[src/rtl/serial_adder.sv]
// Digit-serial add/sub: WIDTH/DIGIT cycles per op, result held in DONE until out_ready (back-pressure stalls intake).
// Optional SERIAL_ADDER_OVERFLOW_EN adds a registered signed-overflow output.
module serial_adder #(
  parameter int WIDTH = 8,
  parameter int DIGIT = 1
) (
  input  logic             clk,
  input  logic             rst,
  input  logic             in_valid,
  output logic             in_ready,
  input  logic [WIDTH-1:0] a,
  input  logic [WIDTH-1:0] b,
  input  logic             carry_in,
  input  logic             sub,
  output logic             out_valid,
  input  logic             out_ready,
  output logic [WIDTH-1:0] sum,
  output logic             carry,
  output logic             busy
`ifdef SERIAL_ADDER_OVERFLOW_EN
  ,
  output logic             overflow
`endif
);

  localparam int STEPS = WIDTH / DIGIT;
  localparam int CW    = (STEPS > 1) ? $clog2(STEPS) : 1;

  typedef enum logic [1:0] {
    IDLE = 2'd0,
    RUN  = 2'd1,
    DONE = 2'd2
  } state_t;

  state_t           state_q;
  logic [WIDTH-1:0] a_q;
  logic [WIDTH-1:0] b_q;
  logic [WIDTH-1:0] psum_q;
  logic             c_q;
  logic [CW-1:0]    cnt_q;
  logic [WIDTH-1:0] sum_q;
  logic             carry_q;
  logic             out_valid_q;
  logic             busy_q;

  logic [DIGIT:0]         slice_full;
  logic [DIGIT-1:0]       slice_s;
  logic                   c_d;
  logic [WIDTH+DIGIT-1:0] psum_cat;
  logic [WIDTH-1:0]       psum_d;
  logic                   last_step;

  // One DIGIT-bit full-adder slice, reused every RUN cycle.
  assign slice_full = {1'b0, a_q[DIGIT-1:0]} + {1'b0, b_q[DIGIT-1:0]} + {{DIGIT{1'b0}}, c_q};
  assign slice_s    = slice_full[DIGIT-1:0];
  assign c_d        = slice_full[DIGIT];
  assign psum_cat   = {slice_s, psum_q};
  assign psum_d     = psum_cat[WIDTH+DIGIT-1:DIGIT];
  assign last_step  = (cnt_q == CW'(STEPS - 1));

`ifdef SERIAL_ADDER_OVERFLOW_EN
  logic ovf_q;
  logic c_msb;
  logic ovf_d;
  // Carry into the slice MSB recovered from its sum bit: s = a ^ b ^ cin.
  assign c_msb    = slice_s[DIGIT-1] ^ a_q[DIGIT-1] ^ b_q[DIGIT-1];
  assign ovf_d    = c_msb ^ c_d;
  assign overflow = ovf_q;
`endif

  assign in_ready  = (state_q == IDLE) && !rst;
  assign out_valid = out_valid_q;
  assign sum       = sum_q;
  assign carry     = carry_q;
  assign busy      = busy_q;

  always_ff @(posedge clk) begin
    if (rst) begin
      state_q     <= IDLE;
      a_q         <= '0;
      b_q         <= '0;
      psum_q      <= '0;
      c_q         <= 1'b0;
      cnt_q       <= '0;
      sum_q       <= '0;
      carry_q     <= 1'b0;
      out_valid_q <= 1'b0;
      busy_q      <= 1'b0;
`ifdef SERIAL_ADDER_OVERFLOW_EN
      ovf_q       <= 1'b0;
`endif
    end else begin
      case (state_q)
        IDLE: begin
          if (in_valid) begin
            // Subtraction as a + ~b + 1, with borrow-in folded into the initial carry.
            a_q     <= a;
            b_q     <= sub ? ~b : b;
            c_q     <= carry_in ^ sub;
            psum_q  <= '0;
            cnt_q   <= '0;
            busy_q  <= 1'b1;
            state_q <= RUN;
          end
        end
        RUN: begin
          a_q    <= a_q >> DIGIT;
          b_q    <= b_q >> DIGIT;
          psum_q <= psum_d;
          c_q    <= c_d;
          cnt_q  <= cnt_q + CW'(1);
          if (last_step) begin
            sum_q       <= psum_d;
            carry_q     <= c_d;
`ifdef SERIAL_ADDER_OVERFLOW_EN
            ovf_q       <= ovf_d;
`endif
            out_valid_q <= 1'b1;
            busy_q      <= 1'b0;
            state_q     <= DONE;
          end
        end
        DONE: begin
          if (out_ready) begin
            out_valid_q <= 1'b0;
            state_q     <= IDLE;
          end
        end
        default: begin
          state_q <= IDLE;
        end
      endcase
    end
  end

endmodule

[config.mk]
export PLATFORM = asap7
export DESIGN_NAME = serial_adder
export DESIGN_NICKNAME = d
export VERILOG_FILES = /design/src/rtl/serial_adder.sv
export SDC_FILE = /design/constraint.sdc
export NUM_CORES = 1
export LEC_CHECK = 0
export BUFFER_PORTS_ARGS = -buffer_cell BUFx3_ASAP7_75t_R
export CAP_MARGIN = 20
export CORE_ASPECT_RATIO = 1.25
export CORE_MARGIN = 1
export CORE_UTILIZATION = 61
export CORNER = TC
export DETAILED_ROUTE_END_ITERATION = 12
export PLACE_DENSITY_LB_ADDON = 0.1
export SLEW_MARGIN = 0
export SYNTH_ARGS = -nofsm -noshare
export SYNTH_HDL_FRONTEND = slang
export SYNTH_SLANG_ARGS = --single-unit
[constraint.sdc]
# times in ps, capacitances in fF
create_clock -name clk -period 575 [get_ports clk]
set_clock_uncertainty 20 [all_clocks]
set_input_delay 57.5 -clock clk [delete_from_list [all_inputs] [get_ports clk]]
set_output_delay 57.5 -clock clk [all_outputs]
set_load 5 [all_outputs]
==> results.py, run 1 <==
metrics = {
    "run_status": {
        "status": "completed",
    },
    "route": {
        "drc_errors": 0,
        "dr.pass1.iters": 2,
        "wl_m3_um": 196,
        "route.m4.wl_um": 37,
        "totalWireLength_um": 398,
        "routed_via_density": 6.37,
        "postRouteAntennaNets": 0,
        "drtIter0Drc": 55,
        "routedLengthm2_um": 139,
        "num_vias": 1681,
        "wl_per_cell_um": 1.51,
    },
    "worst_hold_path": {
        "min_path_cells": 3,
        "hp-start": "a[6]",
        "hold_path_class": "input port to flip-flop",
        "min_to": "a_q[6]$_SDFFE_PP0P_",
    },
    "grt": {
        "grtUsageTotal_pct": 7.28,
        "grtUsagem4_pct": 3.72,
        "overflow": 0,
        "grt_use_m3_pct": 14.0,
        "grt_max_degree": 26,
        "grt_busiest_layer": "M2",
        "grt_pass1_vias": 1712,
        "grt_pass1_wl_um": 700,
        "gr-usage-m2_pct": 14.6,
    },
    "worst_setup_path": {
        "rr_startpoint": "state_q[1]$_SDFFE_PP0P_",
        "cp.arrival_ps": 337,
        "startpoint": "state_q[1]$_SDFFE_PP0P_",
        "end_kind": "flip-flop",
        "crit_path_start_kind": "flip-flop",
        "crit_chain": "NAND2x1 -> OA21x2 -> AOI221x1",
        "cp_num_buf_inv": 0,
        "r2r-end": "a_q[4]$_SDFFE_PP0P_",
        "r2r_slack_ps": 263,
        "crit_slowest_cell": "NAND2x1",
        "critical_path_required_ps": 600,
        "path_class": "flip-flop to flip-flop",
        "r2r_cells": 3,
        "cp_top_family": "simple AND/OR/NAND/NOR gates",
        "crit_fanout": 23,
        "crit_path_max_incr_delay_ps": 123,
    },
    "clock_network": {
        "cts_resized": 0,
        "cts_setup_buffers": 0,
        "clk_path_buf_depth": 2,
        "cts_tree": "done",
        "ctsHoldBuffers": 0,
        "cts-root-buf": "BUFx2",
        "htree_levels": 2,
        "clock_latency_ps": 54,
        "path_clk_slew_ps": 37,
        "cts.sinks": 40,
        "cts_buffers": 5,
    },
    "finish": {
        "drive_gt1_share_pct": 40.5,
        "mostFrequentLayoutCells": "DFFHQNx1, BUFx3, INVx1",
        "multi_input_area_um2": 12.9,
        "final_common_cell": "DFFHQNx1",
        "area_growth_syn_to_layout_pct": 13.4,
        "n_antenna_cell": 0,
        "final-seq-area_um2": 11.7,
        "fin_area_um2": 30.6,
        "fin_cells": 264,
        "fill_cells": 243,
        "nets": 233,
    },
    "sta": {
        "hold_viol_final": 0,
        "finalMaxSlewViolations": 0,
        "setup_viol": 0,
        "min_period_ps": 312,
        "fmax_ghz": 3.20,
        "slew_headroom_pct": 27.2,
        "grt_setup_unrepaired": "no",
        "worst_slack_ps": 263,
        "tns_ps": 0,
        "fin_crit_sh_pct": 54.3,
        "max_slew.worst_pin.slew_ps": 233,
    },
    "logic_synthesis": {
        "synth.avg_cell_area_um2": 0.146,
        "ys_types": 27,
        "synth_nets": 207,
        "synth_warnings": 1,
        "syn_inst": 184,
        "ys_ff_latch": 40,
        "synth_seq_area_share_pct": 43.3,
        "netlist_area_um2": 26.9,
    },
    "power_and_ir_drop": {
        "ir_drop_mv": 3.74,
        "powerDensity_nw_per_um2": 5040,
        "leakage_nw": 25.4,
    },
    "floorplan": {
        "die_w_um": 7.94,
        "die_h_um": 9.43,
        "row_count": 27,
        "io_pins": 34,
        "core-area_um2": 42.9,
        "start_util_pct": 62.8,
        "die_area_um2": 74.9,
    },
    "flow_run": {
        "maxCapViolCount": 0,
    },
    "placed_design": {
        "pre_cts_ws_ps": 270,
        "place_inst": 257,
        "hpwl_um": 300,
        "gp_congestion": 0.492,
        "place_area_um2": 30.0,
        "io_buffers": 33,
    },
}
[how the worst max path moves through the flow]
stage                                      to  depth (start not counted)
after floorplan                      in_ready                          4
after global placement               in_ready                          4
after detailed placement             in_ready                          4
after CTS                 a_q[4]$_SDFFE_PP0P_                          3
after global routing      a_q[4]$_SDFFE_PP0P_                          3
final                     a_q[4]$_SDFFE_PP0P_                          3
[registers in the layout, summed over array words and instances (netlist names)]
name	count
a_q	8
b_q	8
busy	1
c_q	1
carry	1
cnt_q	3
out_valid	1
psum_q	7
state_q	2
sum	8
[cell type report]
class                      count  area share (%)
multi-input combinational    108            42.4
sequential                    40            38.2
timing repair buffer          33            9.45
tap                           54            5.15
inverter                      22            3.20
clock buffer                   5            1.19
clock inverter                 2           0.477
[worst register-to-register path, stage delays in order (launching register included)]
cell	delay, ps
DFFHQNx1	85
NAND2x1	124
OA21x2	58
AOI221x1	16
[through the flow]
| stage | total power [mW] | hold slack, ps | utilization [%] |
|---|---|---|---|
| after floorplan | 0.116 | 30.7 | - |
| after global placement | 0.120 | 31.8 | 70.0 |
| after detailed placement | 0.121 | 32.6 | 70.0 |
| after CTS | 0.154 | 6.48 | 71.2 |
| after global routing | 0.158 | 6.71 | 71.2 |
| final | 0.154 | 7.41 | 71.2 |
[report_power, final]
part | switching [mW] | total (mW) | internal (mW)
clock network | 0.0263 | 0.0367 | 0.0104
registers | 0.00351 | 0.0907 | 0.0872
logic | 0.0138 | 0.0266 | 0.0127
[cells in the mapped netlist]
cell	instances	area share, %
XNOR2x2	9	5.4
DFFHQNx1	40	43
AO22x1	1	0.49
INVx2	1	0.22
AND4x1	1	0.38
AO21x1	2	0.65
BUFx3	4	1.3
BUFx2	7	1.9
BUFx12f	1	0.97
NOR2x1	3	0.97
NAND2x1	18	5.8
AND2x2	9	2.9
OA22x2	1	0.54
OAI22x1	7	3.8
AOI21x1	10	4.3
AND4x2	1	0.43
BUFx4f	2	0.87
INVx1	21	3.4
OAI21x1	1	0.43
OR3x1	1	0.32
NOR2x2	1	0.54
AOI221x1	7	5.3
OA21x2	11	4.2
AND3x1	4	1.3
OA211x2	12	5.2
AO221x1	8	4.3
FAx1	1	0.76
[metal layers]
layer,vias up,share of wire [%]
M4,24,9.3
M7,-,0
M5,0,6.3
M3,84,49
M6,0,0
M1,684,-
M2,889,35
[kinds of logic after synthesis]
group                      after synthesis  synth area share (%)
AOI/OAI and AO/OA                       60                  29.2
xor gates and xnor gates                 9                  5.36
adders and majority gates                1                 0.758
buffers and inverters                   36                  8.66
DFF                                     40                  43.3
and+or+nand+nor                         38                  12.7
Note: power is estimated with default switching activity, not from simulation.
==> inputs of run 2 (changes only) <==
ABC_AREA = 1   (was not set)
CORE_UTILIZATION = 58   (was 61)
clock period = 320 ps   (was 575 ps; I/O delays follow)
==> results.py, run 2 <==
metrics = {
    "power_and_ir_drop": {
        "p_sw_share_pct": 28.4,
        "ir_drop_mv": 2.74,
        "power.share.sequential_pct": 46.3,
        "leakage_nw": 34.3,
        "switchingPower_uw": 98.8,
        "finalPower_uw": 347,
        "cell_internal_pwr_uw": 249,
        "power_frac_clock_pct": 32.3,
        "powerDensity_nw_per_um2": 8690,
        "combPwrFrac_pct": 21.4,
    },
    "logic_synthesis": {
        "synth_top_area_share_pct": 35.0,
        "synth_warnings": 1,
        "async_flop_share_pct": 0,
        "synth_top_area_cell": "DFFHQNx1",
        "ys_types": 25,
        "syn_inst": 255,
        "synth.avg_cell_area_um2": 0.131,
        "synth_seq_area_share_pct": 35.0,
        "yosys-top-cells-count": "DFFHQNx1, INVx1, NOR2x1",
        "netlist_area_um2": 33.3,
        "synth_nets": 278,
        "synth_flop_cell": "DFFHQNx1",
        "ys_ff_latch": 40,
        "synthTopCellsByArea": "DFFHQNx1, OAI21x1, AOI21x1, NOR2x1, NAND2x1",
        "synth_most_common_cell": "DFFHQNx1",
    },
    "worst_setup_path": {
        "r2r_slack_ps": 42,
        "cp.arrival_ps": 250,
        "end_kind": "output port",
        "path_class": "flip-flop to output port",
        "crit_path_start_kind": "flip-flop",
        "crit_fanout": 5,
        "critical_path_required_ps": 268,
    },
    "floorplan": {
        "core-area_um2": 56.5,
        "io_pins": 34,
        "die_area_um2": 91.9,
        "row_count": 31,
        "die_h_um": 10.5,
        "die_w_um": 8.78,
        "start_util_pct": 59.0,
    },
    "placed_design": {
        "hpwl_um": 365,
        "place_area_um2": 36.9,
        "pre_cts_ws_ps": 50.6,
        "io_buffers": 33,
        "gp_congestion": 0.505,
    },
    "grt": {
        "grt_pass1_wl_um": 859,
        "grtUsageTotal_pct": 7.11,
        "grt_pass1_vias": 2160,
        "overflow": 0,
        "grt_max_degree": 22,
    },
    "clock_network": {
        "htree_levels": 2,
        "cts-root-buf": "BUFx2",
        "clock_latency_ps": 55,
        "clk_path_buf_depth": 2,
        "cts.sinks": 40,
        "cts_tree": "done",
        "path_clk_slew_ps": 41,
        "cts_buffers": 5,
    },
    "sta": {
        "fin_crit_sh_pct": 94.5,
        "tns_ps": 0,
        "finalMaxSlewViolations": 0,
        "slew_headroom_pct": 67.4,
        "worst_slack_ps": 17.7,
        "hold_viol_final": 0,
        "max_slew.worst_pin.slew_ps": 104,
        "holdWs_ps": 0.894,
        "min_period_ps": 302,
        "grt_setup_unrepaired": "no",
        "setup_viol": 0,
        "fmax_ghz": 3.31,
    },
    "finish": {
        "final_common_cell": "DFFHQNx1",
        "nets": 340,
        "mostFrequentLayoutCells": "DFFHQNx1, BUFx3, INVx1",
        "n_antenna_cell": 0,
        "drive_gt1_share_pct": 38.7,
        "area_growth_syn_to_layout_pct": 20.0,
        "fin_area_um2": 40.0,
    },
    "flow_run": {
        "maxCapViolCount": 0,
    },
    "worst_hold_path": {
        "hold_path_class": "input port to flip-flop",
    },
    "route": {
        "routed_via_density": 5.52,
        "drtIter0Drc": 26,
        "postRouteAntennaNets": 0,
        "dr.pass1.iters": 2,
        "num_vias": 2097,
        "totalWireLength_um": 485,
        "drc_errors": 0,
        "wl_per_cell_um": 1.28,
    },
    "run_status": {
        "status": "completed",
    },
}
## run 2: changes by cell type after synthesis, sizes merged, moves of 7 or more
cell / change
AOI221: -7
OAI22: -7
AOI22: +8
INV: +17
OA211: -12
AO221: -8
NOR2: +38
AOI21: +14
OAI21: +24
## run 2: cell families (layout without fill, tap and decap cells)
| logic type | count (synthesis) | in the layout | share of synthesized area [%] |
|---|---|---|---|
| and+or+nand+nor | 89 | 89 | 27.0 |
| AOI/OAI and AO/OA | 67 | 67 | 23.6 |
| buffers and inverters | 53 | 116 | 11.4 |
| DFF | 40 | 40 | 35.0 |
| xor gates and xnor gates | 5 | 5 | 2.41 |
| adders and majority gates | 1 | 1 | 0.613 |
## run 2: final cells by class
type                    count  area (um2)
clock buffers               7        1.01
multi-input cells         162        17.9
repair buffers             69        5.74
clock inverters             1      0.0729
inverters                  39        1.82
flip-flops and latches     40        11.7
well taps                  62        1.81
fillers                   301        16.5
## run 2: routing by layer
layer | track usage [%] | vias up | routed length [um] | share of wire, %
M7 | 0 | - | 0 | 0
M3 | 15.7 | 61 | 260 | 54
M4 | 2.60 | 23 | 26 | 5.4
M6 | 0 | 0 | 0 | 0
M1 | - | 915 | - | -
M2 | 13.7 | 1098 | 182 | 38
M5 | 2.37 | 0 | 15 | 3.1
## run 2: through the flow
stage / cells / utilization [%]
CTS: 380 / 70.8
global placement: 344 / 65.2
finish: 380 / 70.8
floorplan: 255 / -
global route: 380 / 70.8
detailed placement: 344 / 65.2
## run 2: final timing paths
kind,startpoint,to,depth (start not counted)
worst max-delay path,state_q[0]$_SDFFE_PP0P_,in_ready,3
worst min-delay path,rst,sum[0]$_SDFFE_PP0P_,4
worst max register to register,state_q[0]$_SDFFE_PP0P_,b_q[1]$_SDFFE_PP0P_,4
worst min register to register,busy$_SDFFE_PP0P_,busy$_SDFFE_PP0P_,1
## run 2: power by group through the flow
stage	Sequential (mW)	Combinational (mW)	Clock (mW)
finish	0.161	0.0744	0.112
global route	0.161	0.0783	0.117
CTS	0.161	0.0749	0.114
detailed placement	0.167	0.0691	0
global placement	0.168	0.0685	0
floorplan	0.166	0.0604	0
## run 2: timing repair
action | CTS | global route
setup buffers | 0 | 0
hold endpoints to repair | 19 | 0
resized for setup | 0 | 0
hold buffers | 28 | 0
## run 2: critical path: stages, from the launching register on
cell and delay (ps):
DFFHQNx1 95, NAND2x1 43, NOR2x1 24, BUFx3 32
==> inputs of run 3 (changes only) <==
BUFFER_PORTS_ARGS = -buffer_cell BUFx2_ASAP7_75t_R   (was -buffer_cell BUFx3_ASAP7_75t_R)
==> results.py, run 3 (synthesis gave the netlist of run 2 again) <==
metrics = {
    "run_status": {
        "status": "completed",
    },
    "sta": {
        "max_slew.worst_pin.slew_ps": 123,
        "tns_ps": 0,
        "fmax_ghz": 3.28,
        "slew_headroom_pct": 61.4,
        "min_period_ps": 305,
        "finalMaxSlewViolations": 0,
        "hold_viol_final": 0,
        "grt_setup_unrepaired": "no",
        "setup_viol": 0,
        "fin_crit_sh_pct": 95.4,
    },
    "power_and_ir_drop": {
        "powerDensity_nw_per_um2": 7930,
        "ir_drop_mv": 2.09,
        "leakage_nw": 31.7,
    },
    "worst_setup_path": {
        "r2r_slack_ps": 48,
        "r2r-end": "b_q[1]$_SDFFE_PP0P_",
        "crit_path_max_incr_delay_ps": 95,
        "end_kind": "output port",
        "rr_startpoint": "state_q[0]$_SDFFE_PP0P_",
        "startpoint": "state_q[1]$_SDFFE_PP0P_",
        "crit_path_start_kind": "flip-flop",
        "cp_top_family": "flip-flops",
        "r2r_cells": 4,
        "path_class": "flip-flop to output port",
        "cp_num_buf_inv": 1,
        "crit_fanout": 9,
        "critical_path_required_ps": 268,
        "crit_slowest_cell": "DFFHQNx1",
        "cp.arrival_ps": 253,
        "crit_chain": "NAND2x1 -> NOR2x1 -> BUFx2",
    },
    "floorplan": {
        "core-area_um2": 56.5,
        "die_w_um": 8.78,
        "row_count": 31,
        "die_h_um": 10.5,
        "io_pins": 34,
        "die_area_um2": 91.9,
        "start_util_pct": 59.0,
    },
    "route": {
        "wl_per_cell_um": 1.27,
        "totalWireLength_um": 473,
        "routedLengthm2_um": 174,
        "wl_m3_um": 247,
        "dr.pass1.iters": 2,
        "highest_layer": "M5",
        "num_vias": 2068,
        "routed_via_density": 5.54,
        "drc_errors": 0,
        "route.m4.wl_um": 33,
        "drtIter0Drc": 16,
        "postRouteAntennaNets": 0,
    },
    "finish": {
        "final_common_cell": "BUFx2",
        "fill_cells": 329,
        "area_growth_syn_to_layout_pct": 15.9,
        "mostFrequentLayoutCells": "BUFx2, DFFHQNx1, INVx1",
        "nets": 334,
        "n_antenna_cell": 0,
        "drive_gt1_share_pct": 37.3,
        "fin_area_um2": 38.6,
        "final_util_pct": 68.4,
    },
    "placed_design": {
        "io_buffers": 33,
        "hpwl_um": 361,
        "gp_congestion": 0.507,
        "place_area_um2": 36.3,
    },
    "clock_network": {
        "cts.sinks": 40,
        "path_clk_slew_ps": 35,
        "clk_path_buf_depth": 2,
        "cts-root-buf": "BUFx2",
        "cts_tree": "done",
        "cts_buffers": 5,
        "cts_resized": 0,
        "htree_levels": 2,
        "clock_latency_ps": 53,
    },
    "grt": {
        "grt_pass1_vias": 2041,
        "grtUsageTotal_pct": 6.97,
        "grt_max_degree": 22,
        "overflow": 0,
        "grt_pass1_wl_um": 836,
    },
    "worst_hold_path": {
        "hold_path_class": "input port to flip-flop",
        "min_path_cells": 4,
        "hp-start": "in_valid",
        "min_to": "busy$_SDFFE_PP0P_",
    },
    "flow_run": {
        "maxCapViolCount": 0,
    },
}
run 3: cell count changes in the layout (fill, tap and decap cells not counted):
cell,delta
BUFx3,-35
BUFx2,+28
BUFx4f,+2
BUFx10,-1
BUFx24,-1
BUFx6f,+1
INVx3,-1
run 3: where the power goes:
part / leakage (nW) / total [mW] / switching (mW) / internal [mW]
Clock: 0.614 / 0.0742 / 0.0469 / 0.0273
Combinational: 22.2 / 0.0713 / 0.0421 / 0.0292
Sequential: 8.89 / 0.161 / 0.00508 / 0.156
run 3: how the worst max path moves through the flow:
stage                          end  cells after the start
2_1_floorplan    busy$_SDFFE_PP0P_                      6
3_3_place_gp   b_q[1]$_SDFFE_PP0P_                      4
3_5_place_dp   b_q[1]$_SDFFE_PP0P_                      4
4_1_cts                   in_ready                      3
5_1_grt                   in_ready                      3
6_report                  in_ready                      3
run 3: final cells by class:
type | count | area (um2) | area share (%)
inverters | 39 | 1.82 | 4.72
multi-input cells | 162 | 17.9 | 46.2
repair buffers | 63 | 4.87 | 12.6
clock buffers | 7 | 0.598 | 1.55
flip-flops and latches | 40 | 11.7 | 30.2
well taps | 62 | 1.81 | 4.68
run 3: layer usage:
layer	track usage [%]	up-vias
M1	-	902
M2	13.8	1082
M3	14.9	62
M4	2.60	22
M5	2.41	0
M6	0	0
M7	0	-
run 3: repair_timing:
item	in CTS	in global routing
hold endpoints to repair	15	0
setup endpoints to repair	0	0
hold buffers	23	0
setup buffers	0	0
run 3: worst reg2reg max path: stages (launching register included):
cell and delay, ps:
DFFHQNx1 98, INVx8 23, OA21x2 63, OR2x2 47
AOI21x1 12
run 3: metrics by stage:
step           worst slack [ps]  power, mW  std cells  hold slack [ps]
2_1_floorplan              91.3      0.226        255             18.6
3_3_place_gp               50.9      0.234        343             31.8
3_5_place_dp               49.9      0.235        343             32.3
4_1_cts                    11.5      0.308        373             1.49
5_1_grt                    2.54      0.315        373            0.467
6_report                   14.8      0.306        373             3.69
